File: src/rtl/ahb_apb_pkg.sv
// Shared types and constants for the HCLK-side AHB-to-APB transfer controller.
package ahb_apb_pkg;

    typedef enum logic [2:0] {
        ST_IDLE   = 3'd0,
        ST_LATCH  = 3'd1,
        ST_SETUP  = 3'd2,
        ST_ENABLE = 3'd3,
        ST_RDWAIT = 3'd4,
        ST_DONE   = 3'd5,
        ST_ERR1   = 3'd6,
        ST_ERR2   = 3'd7
    } state_t;

    localparam logic [1:0] HTRANS_IDLE   = 2'b00;
    localparam logic [1:0] HTRANS_BUSY   = 2'b01;
    localparam logic [1:0] HTRANS_NONSEQ = 2'b10;
    localparam logic [1:0] HTRANS_SEQ    = 2'b11;

    localparam logic [1:0] HRESP_OKAY  = 2'b00;
    localparam logic [1:0] HRESP_ERROR = 2'b01;

    // Haddr[31:26] prefixes of the three 64 MB APB slave windows.
    localparam logic [5:0] REGION_S0 = 6'b100000;
    localparam logic [5:0] REGION_S1 = 6'b100001;
    localparam logic [5:0] REGION_S2 = 6'b100010;

    localparam logic [2:0] PSEL_NONE = 3'b000;
    localparam logic [2:0] PSEL_S0   = 3'b001;
    localparam logic [2:0] PSEL_S1   = 3'b010;
    localparam logic [2:0] PSEL_S2   = 3'b100;

endpackage

File: src/rtl/ahb_apb_xfer_ctrl_decode.sv
// Combinational APB slave decode from the top six address bits.
module apb_addr_decode
    import ahb_apb_pkg::*;
(
    input  logic [5:0] region_i,
    output logic [2:0] sel_o,
    output logic       unmapped_o
);

    always_comb begin
        sel_o      = PSEL_NONE;
        unmapped_o = 1'b0;
        case (region_i)
            REGION_S0: sel_o = PSEL_S0;
            REGION_S1: sel_o = PSEL_S1;
            REGION_S2: sel_o = PSEL_S2;
            default:   unmapped_o = 1'b1;
        endcase
    end

endmodule

File: src/rtl/ahb_apb_xfer_ctrl.sv
// HCLK-domain AHB slave front-end sequencing APB SETUP/ENABLE on the *_hclk lines.
// Define AHB_APB_DECERR_EN to answer unmapped addresses with a two-cycle ERROR response.
module ahb_apb_xfer_ctrl
    import ahb_apb_pkg::*;
#(
    parameter int unsigned PHASE_CYC   = 4,
    parameter int unsigned RD_SYNC_CYC = 3
) (
    input  logic        Hclk,
    input  logic        Hresetn,
    input  logic        Hwrite,
    input  logic        Hreadyin,
    input  logic [1:0]  Htrans,
    input  logic [31:0] Haddr,
    input  logic [31:0] Hwdata,
    input  logic [31:0] Prdata_hclk,
    output logic        Hreadyout,
    output logic [1:0]  Hresp,
    output logic [31:0] Hrdata,
    output logic        Penable_hclk,
    output logic        Pwrite_hclk,
    output logic [2:0]  Pselx_hclk,
    output logic [31:0] Paddr_hclk,
    output logic [31:0] Pwdata_hclk
);

    localparam logic [3:0] PHASE_LOAD = 4'(PHASE_CYC - 1);
    localparam logic [3:0] RDW_LOAD   = (RD_SYNC_CYC == 0) ? 4'd0 : 4'(RD_SYNC_CYC - 1);

    state_t      state_q, state_d;
    logic [3:0]  cnt_q, cnt_d;
    logic [31:0] addr_q, addr_d;
    logic        write_q, write_d;
    logic [2:0]  sel_q, sel_d;
    logic [31:0] pwdata_q, pwdata_d;
    logic [31:0] hrdata_q, hrdata_d;
    logic [2:0]  dec_sel;
    logic        dec_unmapped;
    logic        valid;

    apb_addr_decode u_decode (
        .region_i   (Haddr[31:26]),
        .sel_o      (dec_sel),
        .unmapped_o (dec_unmapped)
    );

    assign Hreadyout = (state_q == ST_IDLE) || (state_q == ST_DONE) || (state_q == ST_ERR2);
    assign valid     = Hreadyin && Hreadyout && ((Htrans == HTRANS_NONSEQ) || (Htrans == HTRANS_SEQ));

    always_comb begin
        state_d  = state_q;
        cnt_d    = cnt_q;
        addr_d   = addr_q;
        write_d  = write_q;
        sel_d    = sel_q;
        pwdata_d = pwdata_q;
        hrdata_d = hrdata_q;
        unique case (state_q)
            ST_IDLE, ST_DONE, ST_ERR2: begin
                state_d = ST_IDLE;
                if (valid) begin
                    addr_d  = Haddr;
                    write_d = Hwrite;
                    sel_d   = dec_sel;
                    if (!dec_unmapped) begin
                        state_d = ST_LATCH;
                    end else begin
`ifdef AHB_APB_DECERR_EN
                        state_d = ST_ERR1;
`else
                        state_d = ST_DONE;
                        if (!Hwrite) hrdata_d = '0;
`endif
                    end
                end
            end
            ST_LATCH: begin
                if (write_q) pwdata_d = Hwdata;
                cnt_d   = PHASE_LOAD;
                state_d = ST_SETUP;
            end
            ST_SETUP: begin
                if (cnt_q == 4'd0) begin
                    cnt_d   = PHASE_LOAD;
                    state_d = ST_ENABLE;
                end else begin
                    cnt_d = cnt_q - 4'd1;
                end
            end
            ST_ENABLE: begin
                if (cnt_q != 4'd0) begin
                    cnt_d = cnt_q - 4'd1;
                end else if (write_q) begin
                    state_d = ST_DONE;
                end else if (RD_SYNC_CYC == 0) begin
                    hrdata_d = Prdata_hclk;
                    state_d  = ST_DONE;
                end else begin
                    cnt_d   = RDW_LOAD;
                    state_d = ST_RDWAIT;
                end
            end
            // Give the read data time to cross back through the synchronizer before sampling.
            ST_RDWAIT: begin
                if (cnt_q == 4'd0) begin
                    hrdata_d = Prdata_hclk;
                    state_d  = ST_DONE;
                end else begin
                    cnt_d = cnt_q - 4'd1;
                end
            end
            ST_ERR1: state_d = ST_ERR2;
            default: state_d = ST_IDLE;
        endcase
    end

    always_ff @(posedge Hclk or negedge Hresetn) begin
        if (!Hresetn) begin
            state_q  <= ST_IDLE;
            cnt_q    <= '0;
            addr_q   <= '0;
            write_q  <= 1'b0;
            sel_q    <= PSEL_NONE;
            pwdata_q <= '0;
            hrdata_q <= '0;
        end else begin
            state_q  <= state_d;
            cnt_q    <= cnt_d;
            addr_q   <= addr_d;
            write_q  <= write_d;
            sel_q    <= sel_d;
            pwdata_q <= pwdata_d;
            hrdata_q <= hrdata_d;
        end
    end

    assign Hresp        = ((state_q == ST_ERR1) || (state_q == ST_ERR2)) ? HRESP_ERROR : HRESP_OKAY;
    assign Pselx_hclk   = ((state_q == ST_SETUP) || (state_q == ST_ENABLE)) ? sel_q : PSEL_NONE;
    assign Penable_hclk = (state_q == ST_ENABLE);
    assign Pwrite_hclk  = write_q;
    assign Paddr_hclk   = addr_q;
    assign Pwdata_hclk  = pwdata_q;
    assign Hrdata       = hrdata_q;

endmodule

File: config.mk
export PLATFORM = asap7
export DESIGN_NAME = ahb_apb_xfer_ctrl
export DESIGN_NICKNAME = d
export VERILOG_FILES = /design/src/rtl/ahb_apb_pkg.sv /design/src/rtl/ahb_apb_xfer_ctrl_decode.sv /design/src/rtl/ahb_apb_xfer_ctrl.sv
export SDC_FILE = /design/constraint.sdc
export NUM_CORES = 1
export LEC_CHECK = 0
export BUFFER_PORTS_ARGS = -buffer_cell BUFx2_ASAP7_75t_R
export CAP_MARGIN = 20
export CORE_MARGIN = 1.2
export CORE_UTILIZATION = 46
export CORNER = TC
export CTS_BUF_LIST = BUFx16f_ASAP7_75t_R
export CTS_CLUSTER_SIZE = 8
export DETAILED_ROUTE_END_ITERATION = 8
export HOLD_SLACK_MARGIN = 3.0
export PLACE_DENSITY = 0.78
export SETUP_SLACK_MARGIN = 2.0
export SKIP_CTS_REPAIR_TIMING = 1
export SLEW_MARGIN = 15
export SYNTH_ARGS = -nofsm -noshare
export SYNTH_HDL_FRONTEND = slang
export SYNTH_SLANG_ARGS = --single-unit
File: constraint.sdc
# times in ps, capacitances in fF
create_clock -name Hclk -period 240 [get_ports Hclk]
set_input_delay 36 -clock Hclk [delete_from_list [all_inputs] [get_ports Hclk]]
set_output_delay 36 -clock Hclk [all_outputs]
set_load 5 [all_outputs]
-- Word-level counts from Yosys, hierarchy flattened
Cells that the tools add are included.
- flip-flop bits (word level): 107
- bits in latches: 0
- bits in writable memories: 0
- ROM bits: 0
- input port bits: 102
- output and inout port bits: 104
- logic and storage cells: 67
- memories kept: 0
- add/sub/neg operators: 1
- $mul: 0
- div/mod/pow operators: 0
- $lt $le $gt $ge: 0
- equality and inequality tests: 20
- shift operators: 0
- mux-type cells: 20
- bitwise operators: 0
- reduce and logical (&&, ||, !) cells: 19
- operator list (kind ; number):
    $mux 32 ; 4
    $pmux 32 s2 ; 1
    $eq 6x6->1 const B ; 3
    $mux 3 ; 6
    $pmux 3 s6 ; 1
    $mux 4 ; 4
    $pmux 4 s4 ; 1
    $ne 2x2->1 const B ; 7
    $eq 3x3->1 const B ; 4
    $pmux 3 s3 ; 1
    $reduce_bool 4->1 ; 2
    $eq 3x2->1 const B ; 2
    $reduce_and 3->1 ; 2
    $reduce_or 3->1 ; 2
    $logic_or 1x1->1 ; 5
    $reduce_and 5->1 ; 1
    $eq 2x2->1 const B ; 2
    $logic_not 4->1 ; 1
    $reduce_and 2->1 ; 2
    $sub 4x1->4 const B ; 1
    $eq 3x1->1 const B ; 1
    $logic_not 3->1 ; 1
    $ne 3x2->1 const B ; 1
    $logic_and 1x1->1 ; 2
    2 further kinds ; 3

-- Longest topological paths before layout
Gate-level depths: netlist of run 1.
- depth in word-level cells: 7
- depth in mapped cells: 7
- gate-level depth less buffers: 5

-- Cells and area by module
Synthesis of run 1 repeated with hierarchy kept, for this count alone.
- cell total of the unflattened synthesis: 476
- area, all modules: 70.421 µm²
- modules (own cells, without submodules) (module ; instances ; cells an instance ; area each (µm²) ; sequential area each (µm²)):
    ahb_apb_xfer_ctrl ; 1 ; 466 ; 69.605 ; 40.562
    apb_addr_decode ; 1 ; 10 ; 0.816 ; 0.000

-- Least setup slack after synthesis of run 1
OpenSTA, ideal clock, no wires.
- path type: flip-flop to flip-flop
- start point: register state_q[2]
- end point: register hrdata_q[0], in the netlist Hrdata[0]
- library setup time: 22.4 ps
- arrival time: 240.0 ps
- data required time: 217.6 ps
- path slack: -22.4 ps
- stages on the path, launching flop included: 8
- buffers on the path: 2
- period minus slack after synthesis: 262.4 ps
- cell sequence: DFFASRHQNx1 -> BUFx3 -> INVx3 -> AND3x1 -> NAND2x1 -> OA21x2 -> BUFx6f -> AO32x1
- cells in the longest elaborated chain, start to end: 7
- elaborated cells between the ends (all ways): 16
- classes of those cells: eq/ne (7); mux (1); reduce/logical (8)
- RTL lines (what ; RTL line ; source):
    from (decl) ; ahb_apb_xfer_ctrl.sv:30 ; state_t state_q, state_d;
    from (signal assigned) ; ahb_apb_xfer_ctrl.sv:127 ; state_q <= state_d;
    $eq 3x3->1 or $logic_not 3->1 (tied branches) ; ahb_apb_xfer_ctrl.sv:47, ahb_apb_xfer_ctrl.sv:58 ;
    $logic_or 1x1->1 (2 in series) ; ahb_apb_xfer_ctrl.sv:47 ; assign Hreadyout = (state_q == ST_IDLE) || (state_q == ST_DONE) || (state_q == ST_ERR2);
    $logic_and 1x1->1 (2 in series) ; ahb_apb_xfer_ctrl.sv:48 ; assign valid = Hreadyin && Hreadyout && ((Htrans == HTRANS_NONSEQ) || (Htrans == HTRANS_SEQ));
    $ne 2x2->1 (no line) ; - ;
    $reduce_and 5->1 (no line) ; - ;
    to (signal assigned) ; ahb_apb_xfer_ctrl.sv:133 ; hrdata_q <= hrdata_d;
    to (decl) ; ahb_apb_xfer_ctrl.sv:36 ; logic [31:0] hrdata_q, hrdata_d;
Parallel ways exist; a longest one is shown, timed or not.
A chain may end at the register's enable or synchronous reset.

-- Worst setup path in the final report of run 1
- start point: register state_q[2]
- end point: register addr_q[9], in the netlist Paddr_hclk[9]
- cells in the longest elaborated chain, start to end: 6
- elaborated cells between the ends (all ways): 9
- classes of those cells: eq/ne (2); reduce/logical (7)
- RTL lines (what ; RTL line ; source):
    $eq 3x3->1 or $logic_not 3->1 (tied branches) ; ahb_apb_xfer_ctrl.sv:47, ahb_apb_xfer_ctrl.sv:58 ;
    $logic_or 1x1->1 (2 in series) ; ahb_apb_xfer_ctrl.sv:47 ;
    $logic_and 1x1->1 (2 in series) ; ahb_apb_xfer_ctrl.sv:48 ;
    $reduce_and 2->1 (no line) * ; - ;
    to (signal assigned) ; ahb_apb_xfer_ctrl.sv:129 ; addr_q <= addr_d;
    to (decl) ; ahb_apb_xfer_ctrl.sv:32 ; logic [31:0] addr_q, addr_d;
Mark *: on every way between the ends. The rest lies on a longest branch, timed or not.

==> impl_metrics.ini, run 1 <==
[power]
switching_share_pct = 40.9
p_per_area_nw_per_um2 = 28900
peakVddDrop_mv = 7.00
power.leakage_nw = 76.5
seqPwrFrac_pct = 30.1
power.switching_mw = 1.18
clockPowerShare_pct = 16.3
p_comb_share_pct = 53.6
finalPower_mw = 2.90
internal_power_mw = 1.71

[layout]
syn2layout_area_growth_pct = 43.6
drive_above_1_share_pct = 41.1
n_antenna_cell = 0
design_area_sq_um = 100
final_nets = 926

[place]
dpl-instance-area_sq_um = 93.5
gp_congestion = 0.590
numPortBuffers = 203
dpl.hpwl_um = 1260
place_ws_ps = -18.5

[sta]
fin_ws_ps = -30.4
clock_skew_ps = 4.36
hold_violations = 0
fmax_mhz = 3700
hold_ws_ps = 8.29
rsz0062_at_grt = true
setup_viol = 106
tightest_slew_ps = 121
layout_min_cycle_time_ps = 270
period_share_pct = 113
final_max_slew_viol_count = 0
slew_headroom_pct = 62.0

[grt]
grt_max_degree = 54
grt_usage_pct = 8.82
grt_pass1_vias = 5392
grt_overflow_total = 0
grt_pass1_wl_um = 2460

[yosys]
synth.area.top_cells = DFFASRHQNx1, AO21x1, INVx1
syn_area_per_cell_sq_um = 0.148
yosys.area.top_type = DFFASRHQNx1
ys_types = 27
ys_seq_elements = 107
netlist.area_leader.share_pct = 58.0
synthesis.area_sq_um = 69.9
yosys_warnings = 1
ys_seq_area_share_pct = 58.0
syn_inst = 473

[critical_path]
crit_cells = 8
ff2ff_setup_slack_ps = -30
path_max_fanout = 30
worstReg2RegEnd = Paddr_hclk[9]
cp_common_cell = BUFx3
cp_top_family = buffers and inverters
reg2reg_from = state_q[2]
crit_start = state_q[2]
critPathCaptureType = flop
critPathCapture = Paddr_hclk[9]
path_cells = BUFx3, BUFx3, NOR2x2, OA21x2, BUFx3, BUFx12f, AND2x2, AO21x1
criticalPathCategory = reg2reg
cp_data_arrival_time_ps = 299
crit_path_start_kind = flop
reg2reg_depth = 8
cp.required_ps = 269
cpMaxStageDelayCell = DFFASRHQNx1
crit_path_max_incr_delay_ps = 61
cp_num_buf_inv = 4

[routing]
vias = 5636
drc = 0
wl_per_cell_um = 1.79
vias_per_cell = 6.13
ant_nets = 0
dr.pass1.iters = 4
wl_um = 1650
drtIter0Drc = 137

[floorplanning]
initial_core_util_pct = 47.0
io_pins = 206
num_rows = 45
fp.dieH_um = 14.7
die_width_um = 14.7
dieArea_sq_um = 217
core_area_sq_um = 149

[clock_network]
cts_made_buffers = 9
root_buffer = BUFx16f
cts_tree = done
ctsHtreeMaxLevel = 3
cts.path.max_buffers = 2
clk_latency_ps = 49
clkSinkCount = 107
path_clk_slew_ps = 14

[worst_hold_path]
hold_class = in2reg

[flow_run]
drv_cap = 0

[outcome]
outcome = complete, but fails checks
violations = setup timing
cells in the mapped netlist:
cell type,instances
DFFASRHQNx1,107
INVx1,106
AO21x1,71
AND2x2,37
NOR2x1,36
AO32x1,32
BUFx2,21
OA21x2,9
OAI21x1,8
NAND2x1,7
OR4x1,6
BUFx6f,5
AND3x1,4
BUFx3,3
OA211x2,3
OR2x2,3
AND4x1,2
AOI22x1,2
NOR2x2,2
OR3x1,2
AND3x4,1
AO221x1,1
AOI221x1,1
INVx3,1
TIEHIx1,1
TIELOx1,1
XOR2x2,1
power by group through the flow:
| stage | sequential, mW | clock (mW) | combinational (mW) |
|---|---|---|---|
| floorplan | 0.870 | 0 | 1.06 |
| global placement | 0.876 | 0 | 1.42 |
| detailed placement | 0.882 | 0 | 1.44 |
| CTS | 0.874 | 0.476 | 1.44 |
| global route | 0.884 | 0.493 | 1.61 |
| finish | 0.873 | 0.472 | 1.55 |
placed cells by master, fill, tap and decap left out, drive strengths merged, types with 2 or more instances in the layout:
| master | instances |
|---|---|
| BUF | 271 |
| INV | 114 |
| DFFASRHQN | 107 |
| TIEHI | 107 |
| AO21 | 71 |
| NOR2 | 39 |
| AND2 | 37 |
| AO32 | 32 |
| OA21 | 9 |
| OAI21 | 8 |
| NAND2 | 7 |
| OR4 | 6 |
| AND3 | 5 |
| OR2 | 3 |
| OA211 | 3 |
| OR3 | 2 |
| AND4 | 2 |
| AOI22 | 2 |
routing by layer:
metal	vias up	GRT usage (%)	wire, um
M1	2102	-	-
M2	2951	18.1	526
M3	465	16.7	772
M4	118	4.02	220
M5	0	4.93	125
M6	0	0	0
M7	-	0	0
worst register-to-register path: cells and delay by family (launching register included):
kind | cells | stage delay (ps)
compound gates | 2 | 41
flops | 1 | 61
buf+inv | 4 | 106
simple gates | 2 | 43
kinds of logic after synthesis:
kind of cell,share of synthesized area [%]
XOR/XNOR,0.229
flip-flops,58.0
AO/OA/AOI/OAI,18.3
other,0.125
buffers and inverters,10.3
AND/OR/NAND/NOR,13.0
final cells by class:
type                       count  area (sq um)
tap                           90          2.62
fill                         740          48.5
clock buffer                   9          2.89
timing repair buffer         262          22.0
sequential                   107          40.6
clock inverter                 7         0.525
tie                          108          4.72
inverter                     107          4.74
multi-input combinational    229          22.4
registers in the layout, summed over array words and instances (netlist names):
name / count
Paddr_hclk: 32
Pwdata_hclk: 32
state_q: 3
Hrdata: 32
sel_q: 3
Pwrite_hclk: 1
cnt_q: 4
worst min-delay path by stage:
stage / startpoint / endpoint / slack (ps) / cells past startpoint
after floorplan: Hresetn / Hrdata[0] / 15 / 0
after global placement: Hresetn / Paddr_hclk[25] / 29 / 1
after detailed placement: Hresetn / Paddr_hclk[24] / 29 / 1
after CTS: Hresetn / Paddr_hclk[24] / -26 / 1
after global routing: Hwdata[10] / Pwdata_hclk[10] / 7 / 2
final: Hwdata[27] / Pwdata_hclk[27] / 8 / 2
stage by stage:
stage                     cells  TNS, ps  util [%]
after floorplan             579     -624         -
after global placement      882     -854      62.8
after detailed placement    882    -1198      62.8
after CTS                   898    -1762      65.1
after global routing        919    -3184      67.4
final                       919    -2492      67.4
Power figures use the tool's default switching activity.
==> run 2: changes to the inputs <==
SETUP_SLACK_MARGIN = default   (was 2.0)
==> run 2 against run 1 <==
- fmax shrank 2.1%
- highest routed layer unchanged
- combinational power about the same
- sequential power about the same
- non-clock buffer count fell by 1
- register-to-register slack lost 6 ps
- the flow still finishes with violations (setup timing)
- sequential cell count unchanged
==> impl_metrics.ini, run 2 (synthesis results as in run 1) <==
[routing]
wl_per_cell_um = 1.82
drc = 0
dr.pass1.iters = 4
ant_nets = 0
wl_um = 1660
wl_m3_um = 808
top_layer = M5
wl_m2_um = 535
vias_per_cell = 6.08
wl_m4_um = 181
vias = 5565
drtIter0Drc = 115

[floorplanning]
fp.dieH_um = 14.7
initial_core_util_pct = 47.0
core_area_sq_um = 149
io_pins = 206
dieArea_sq_um = 217
die_width_um = 14.7
num_rows = 45

[sta]
slew_headroom_pct = 69.3
tightest_slew_ps = 98.3
hold_ws_ps = 9.18
period_share_pct = 115
hold_violations = 0
rsz0062_at_grt = true
setup_viol = 107
final_max_slew_viol_count = 0
fin_ws_ps = -36.2
fmax_mhz = 3620
setup_tns_ps = -2555
clock_skew_ps = 4.20
layout_min_cycle_time_ps = 276

[layout]
fillCellCount = 762
mostFrequentLayoutCell = BUFx2
syn2layout_area_growth_pct = 42.6
design_area_sq_um = 99.7
final_nets = 924
drive_above_1_share_pct = 41.1
finish.utilization_pct = 67.0
n_antenna_cell = 0
final_cell_mix = BUFx2, DFFASRHQNx1, TIEHIx1

[clock_network]
cts_tree = done
path_clk_slew_ps = 12
clkSinkCount = 107
clk_latency_ps = 49
ctsHtreeMaxLevel = 3
cts.path.max_buffers = 2
cts_made_buffers = 9
root_buffer = BUFx16f

[flow_run]
drv_cap = 0

[outcome]
violations = setup timing
outcome = complete, but fails checks

[place]
dpl-instance-area_sq_um = 93.8
dpl.hpwl_um = 1280
gp_congestion = 0.573
numPortBuffers = 203

[critical_path]
critPathCaptureType = flop
path_max_fanout = 25
crit_path_start_kind = flop
cp.required_ps = 270
cp_data_arrival_time_ps = 306
criticalPathCategory = reg2reg

[power]
peakVddDrop_mv = 7.52
power.leakage_nw = 74.8
p_per_area_nw_per_um2 = 28800

[grt]
grt_usage_pct = 9.05
grt_overflow_total = 0
grt_pass1_vias = 5550
grt_pass1_wl_um = 2520
grt_max_degree = 36

[worst_hold_path]
hold_class = in2reg
## run 2: power by group
group          internal (mW)  switching (mW)
Combinational          0.670           0.883
Sequential             0.772          0.0992
Clock                  0.263           0.189
## run 2: path summary, 6_finish.rpt
check / cells after the start / start / end / slack [ps]
max reg2reg: 8 / state_q[0] / Paddr_hclk[25] / -36
min in group asynchronous: 2 / Hresetn / Paddr_hclk[27] / 11
min: 2 / Hwdata[6] / Pwdata_hclk[6] / 9
max: 8 / state_q[0] / Paddr_hclk[25] / -36
max in group asynchronous: 3 / Hresetn / Paddr_hclk[11] / 139
min reg2reg: 1 / sel_q[1] / sel_q[1] / 58
## run 2: routing by layer
layer | GRT usage [%] | vias to the layer above
M3 | 18.2 | 397
M1 | - | 2095
M4 | 3.58 | 120
M5 | 5.13 | 0
M7 | 0 | -
M6 | 0 | 0
M2 | 17.8 | 2953
## run 2: through the flow
step,power (mW),worst slack (ps),std cells
final,2.88,-36.2,915
after global routing,2.97,-42.3,915
after global placement,2.31,-14.8,885
after CTS,2.79,-57.0,899
after floorplan,1.92,-20.1,579
after detailed placement,2.34,-20.1,885
## run 2: cell type report
type | count | area, sq um | area share [%]
Sequential cell | 107 | 40.6 | 40.7
Multi-Input combinational cell | 228 | 22.3 | 22.4
Timing Repair Buffer | 261 | 21.5 | 21.6
Inverter | 107 | 4.80 | 4.81
Tie cell | 108 | 4.72 | 4.74
Clock buffer | 9 | 2.89 | 2.89
Tap cell | 90 | 2.62 | 2.63
Clock inverter | 5 | 0.306 | 0.307
## run 2: worst max-delay path: stages (launching register included)
cell and delay [ps]:
DFFASRHQNx1 61, BUFx3 31, BUFx6f 20, NOR2x2 9
OA21x2 25, BUFx3 32, BUFx12f 27, AND2x2 26
AO21x1 16
==> run 3: changes to the inputs <==
CORE_MARGIN = 1   (was 1.2)
==> run 3 against run 2 <==
- the run still ends with setup timing unresolved
- via count rose by 2.5%
- largest cell class unchanged
- sequential cell count did not move
- largest power group unchanged
- hold slack got worse by 0.55 ps
- register-to-register slack got worse by 4 ps
- clock skew fell by 0.24 ps
==> impl_metrics.ini, run 3 (synthesis results as in run 1) <==
[routing]
wl_m2_um = 547
wl_um = 1660
drtIter0Drc = 115
ant_nets = 0
vias = 5702
vias_per_cell = 6.14
wl_per_cell_um = 1.79
dr.pass1.iters = 6
wl_m4_um = 190
wl_m3_um = 807
drc = 0

[place]
place_ws_ps = -25.7
dpl-instance-area_sq_um = 94.0
gp_congestion = 0.562
dpl.hpwl_um = 1230
numPortBuffers = 203

[floorplanning]
die_width_um = 14.3
fp.dieH_um = 14.3
io_pins = 206
initial_core_util_pct = 47.0
dieArea_sq_um = 205
core_area_sq_um = 149
num_rows = 45

[outcome]
violations = setup timing
outcome = complete, but fails checks

[sta]
hold_violations = 0
layout_min_cycle_time_ps = 280
fin_ws_ps = -40.3
period_share_pct = 117
setup_viol = 110
final_max_slew_viol_count = 0
setup_tns_ps = -2771
slew_headroom_pct = 60.5
fmax_mhz = 3570
tightest_slew_ps = 126
rsz0062_at_grt = true
clock_skew_ps = 3.96

[power]
clockPowerShare_pct = 16.0
switching_share_pct = 40.9
power.switching_mw = 1.19
power.leakage_nw = 76.7
p_comb_share_pct = 54.0
seqPwrFrac_pct = 30.0
internal_power_mw = 1.72
p_per_area_nw_per_um2 = 28800
finalPower_mw = 2.91
peakVddDrop_mv = 7.61

[grt]
grt_pass1_vias = 5366
grt_overflow_total = 0
grt_max_degree = 37
grt_pass1_wl_um = 2500
grt_usage_pct = 9.20

[clock_network]
clk_latency_ps = 48
cts_tree = done
cts.path.max_buffers = 2
ctsHtreeMaxLevel = 3
path_clk_slew_ps = 13
cts_made_buffers = 9
clkSinkCount = 107
root_buffer = BUFx16f

[layout]
n_antenna_cell = 0
design_area_sq_um = 101
final_cell_mix = BUFx2, DFFASRHQNx1, TIEHIx1
drive_above_1_share_pct = 41.8
final_nets = 936
syn2layout_area_growth_pct = 44.2
fillCellCount = 763
mostFrequentLayoutCell = BUFx2
regArea_sq_um = 40.6
multi_input_area_sq_um = 22.6

[critical_path]
criticalPathCategory = reg2reg
crit_path_start_kind = flop
critPathCaptureType = flop
path_max_fanout = 8
cp_data_arrival_time_ps = 310
cp.required_ps = 270

[worst_hold_path]
hold_class = in2reg

[flow_run]
drv_cap = 0
-- run 3: power by group through the flow --
stage / clock (mW) / sequential (mW) / combinational, mW
after detailed placement: 0 / 0.881 / 1.45
after global routing: 0.486 / 0.883 / 1.63
final: 0.464 / 0.872 / 1.57
after CTS: 0.468 / 0.872 / 1.46
after floorplan: 0 / 0.870 / 1.06
after global placement: 0 / 0.876 / 1.44
-- run 3: per-stage QoR --
step | hold WS, ps | util [%] | instances
after floorplan | 14.8 | - | 579
after global placement | 55.2 | 63.1 | 887
after detailed placement | 56.1 | 63.1 | 887
after CTS | 1.53 | 65.3 | 903
after global routing | 6.24 | 67.7 | 929
final | 8.63 | 67.7 | 929
-- run 3: final cells by class --
| class | instances | area share (%) |
|---|---|---|
| flip-flops and latches | 107 | 40.2 |
| multi-input cells | 229 | 22.4 |
| repair buffers | 272 | 22.1 |
| inverters | 107 | 4.71 |
| tie cells | 108 | 4.68 |
| clock buffers | 9 | 2.86 |
| well taps | 90 | 2.60 |
| clock inverters | 7 | 0.448 |
-- run 3: worst max-delay path: stages, from the launching register on --
cell	delay [ps]
DFFASRHQNx1	62
BUFx3	26
BUFx6f	18
NOR2x2	10
OA21x2	24
OAI21x1	15
BUFx3	22
OAI21x1	23
BUFx3	32
AO32x1	28
-- run 3: worst paths after layout --
check | start | end | slack [ps] | cells after the start
min | Hwdata[30] | Pwdata_hclk[30] | 9 | 2
min in group asynchronous | Hresetn | Paddr_hclk[26] | 13 | 2
max reg2reg | state_q[0] | Hrdata[12] | -40 | 9
max in group asynchronous | Hresetn | cnt_q[0] | 131 | 3
max | state_q[0] | Hrdata[12] | -40 | 9
min reg2reg | sel_q[0] | sel_q[0] | 58 | 1
-- run 3: per-layer routing --
layer | vias to the layer above | part of all wire (%) | global-route usage (%)
M1 | 2122 | - | -
M2 | 2996 | 33 | 19.2
M3 | 460 | 49 | 17.8
M4 | 124 | 11 | 3.79
M5 | 0 | 7.0 | 4.70
M6 | 0 | 0 | 0
M7 | - | 0 | 0
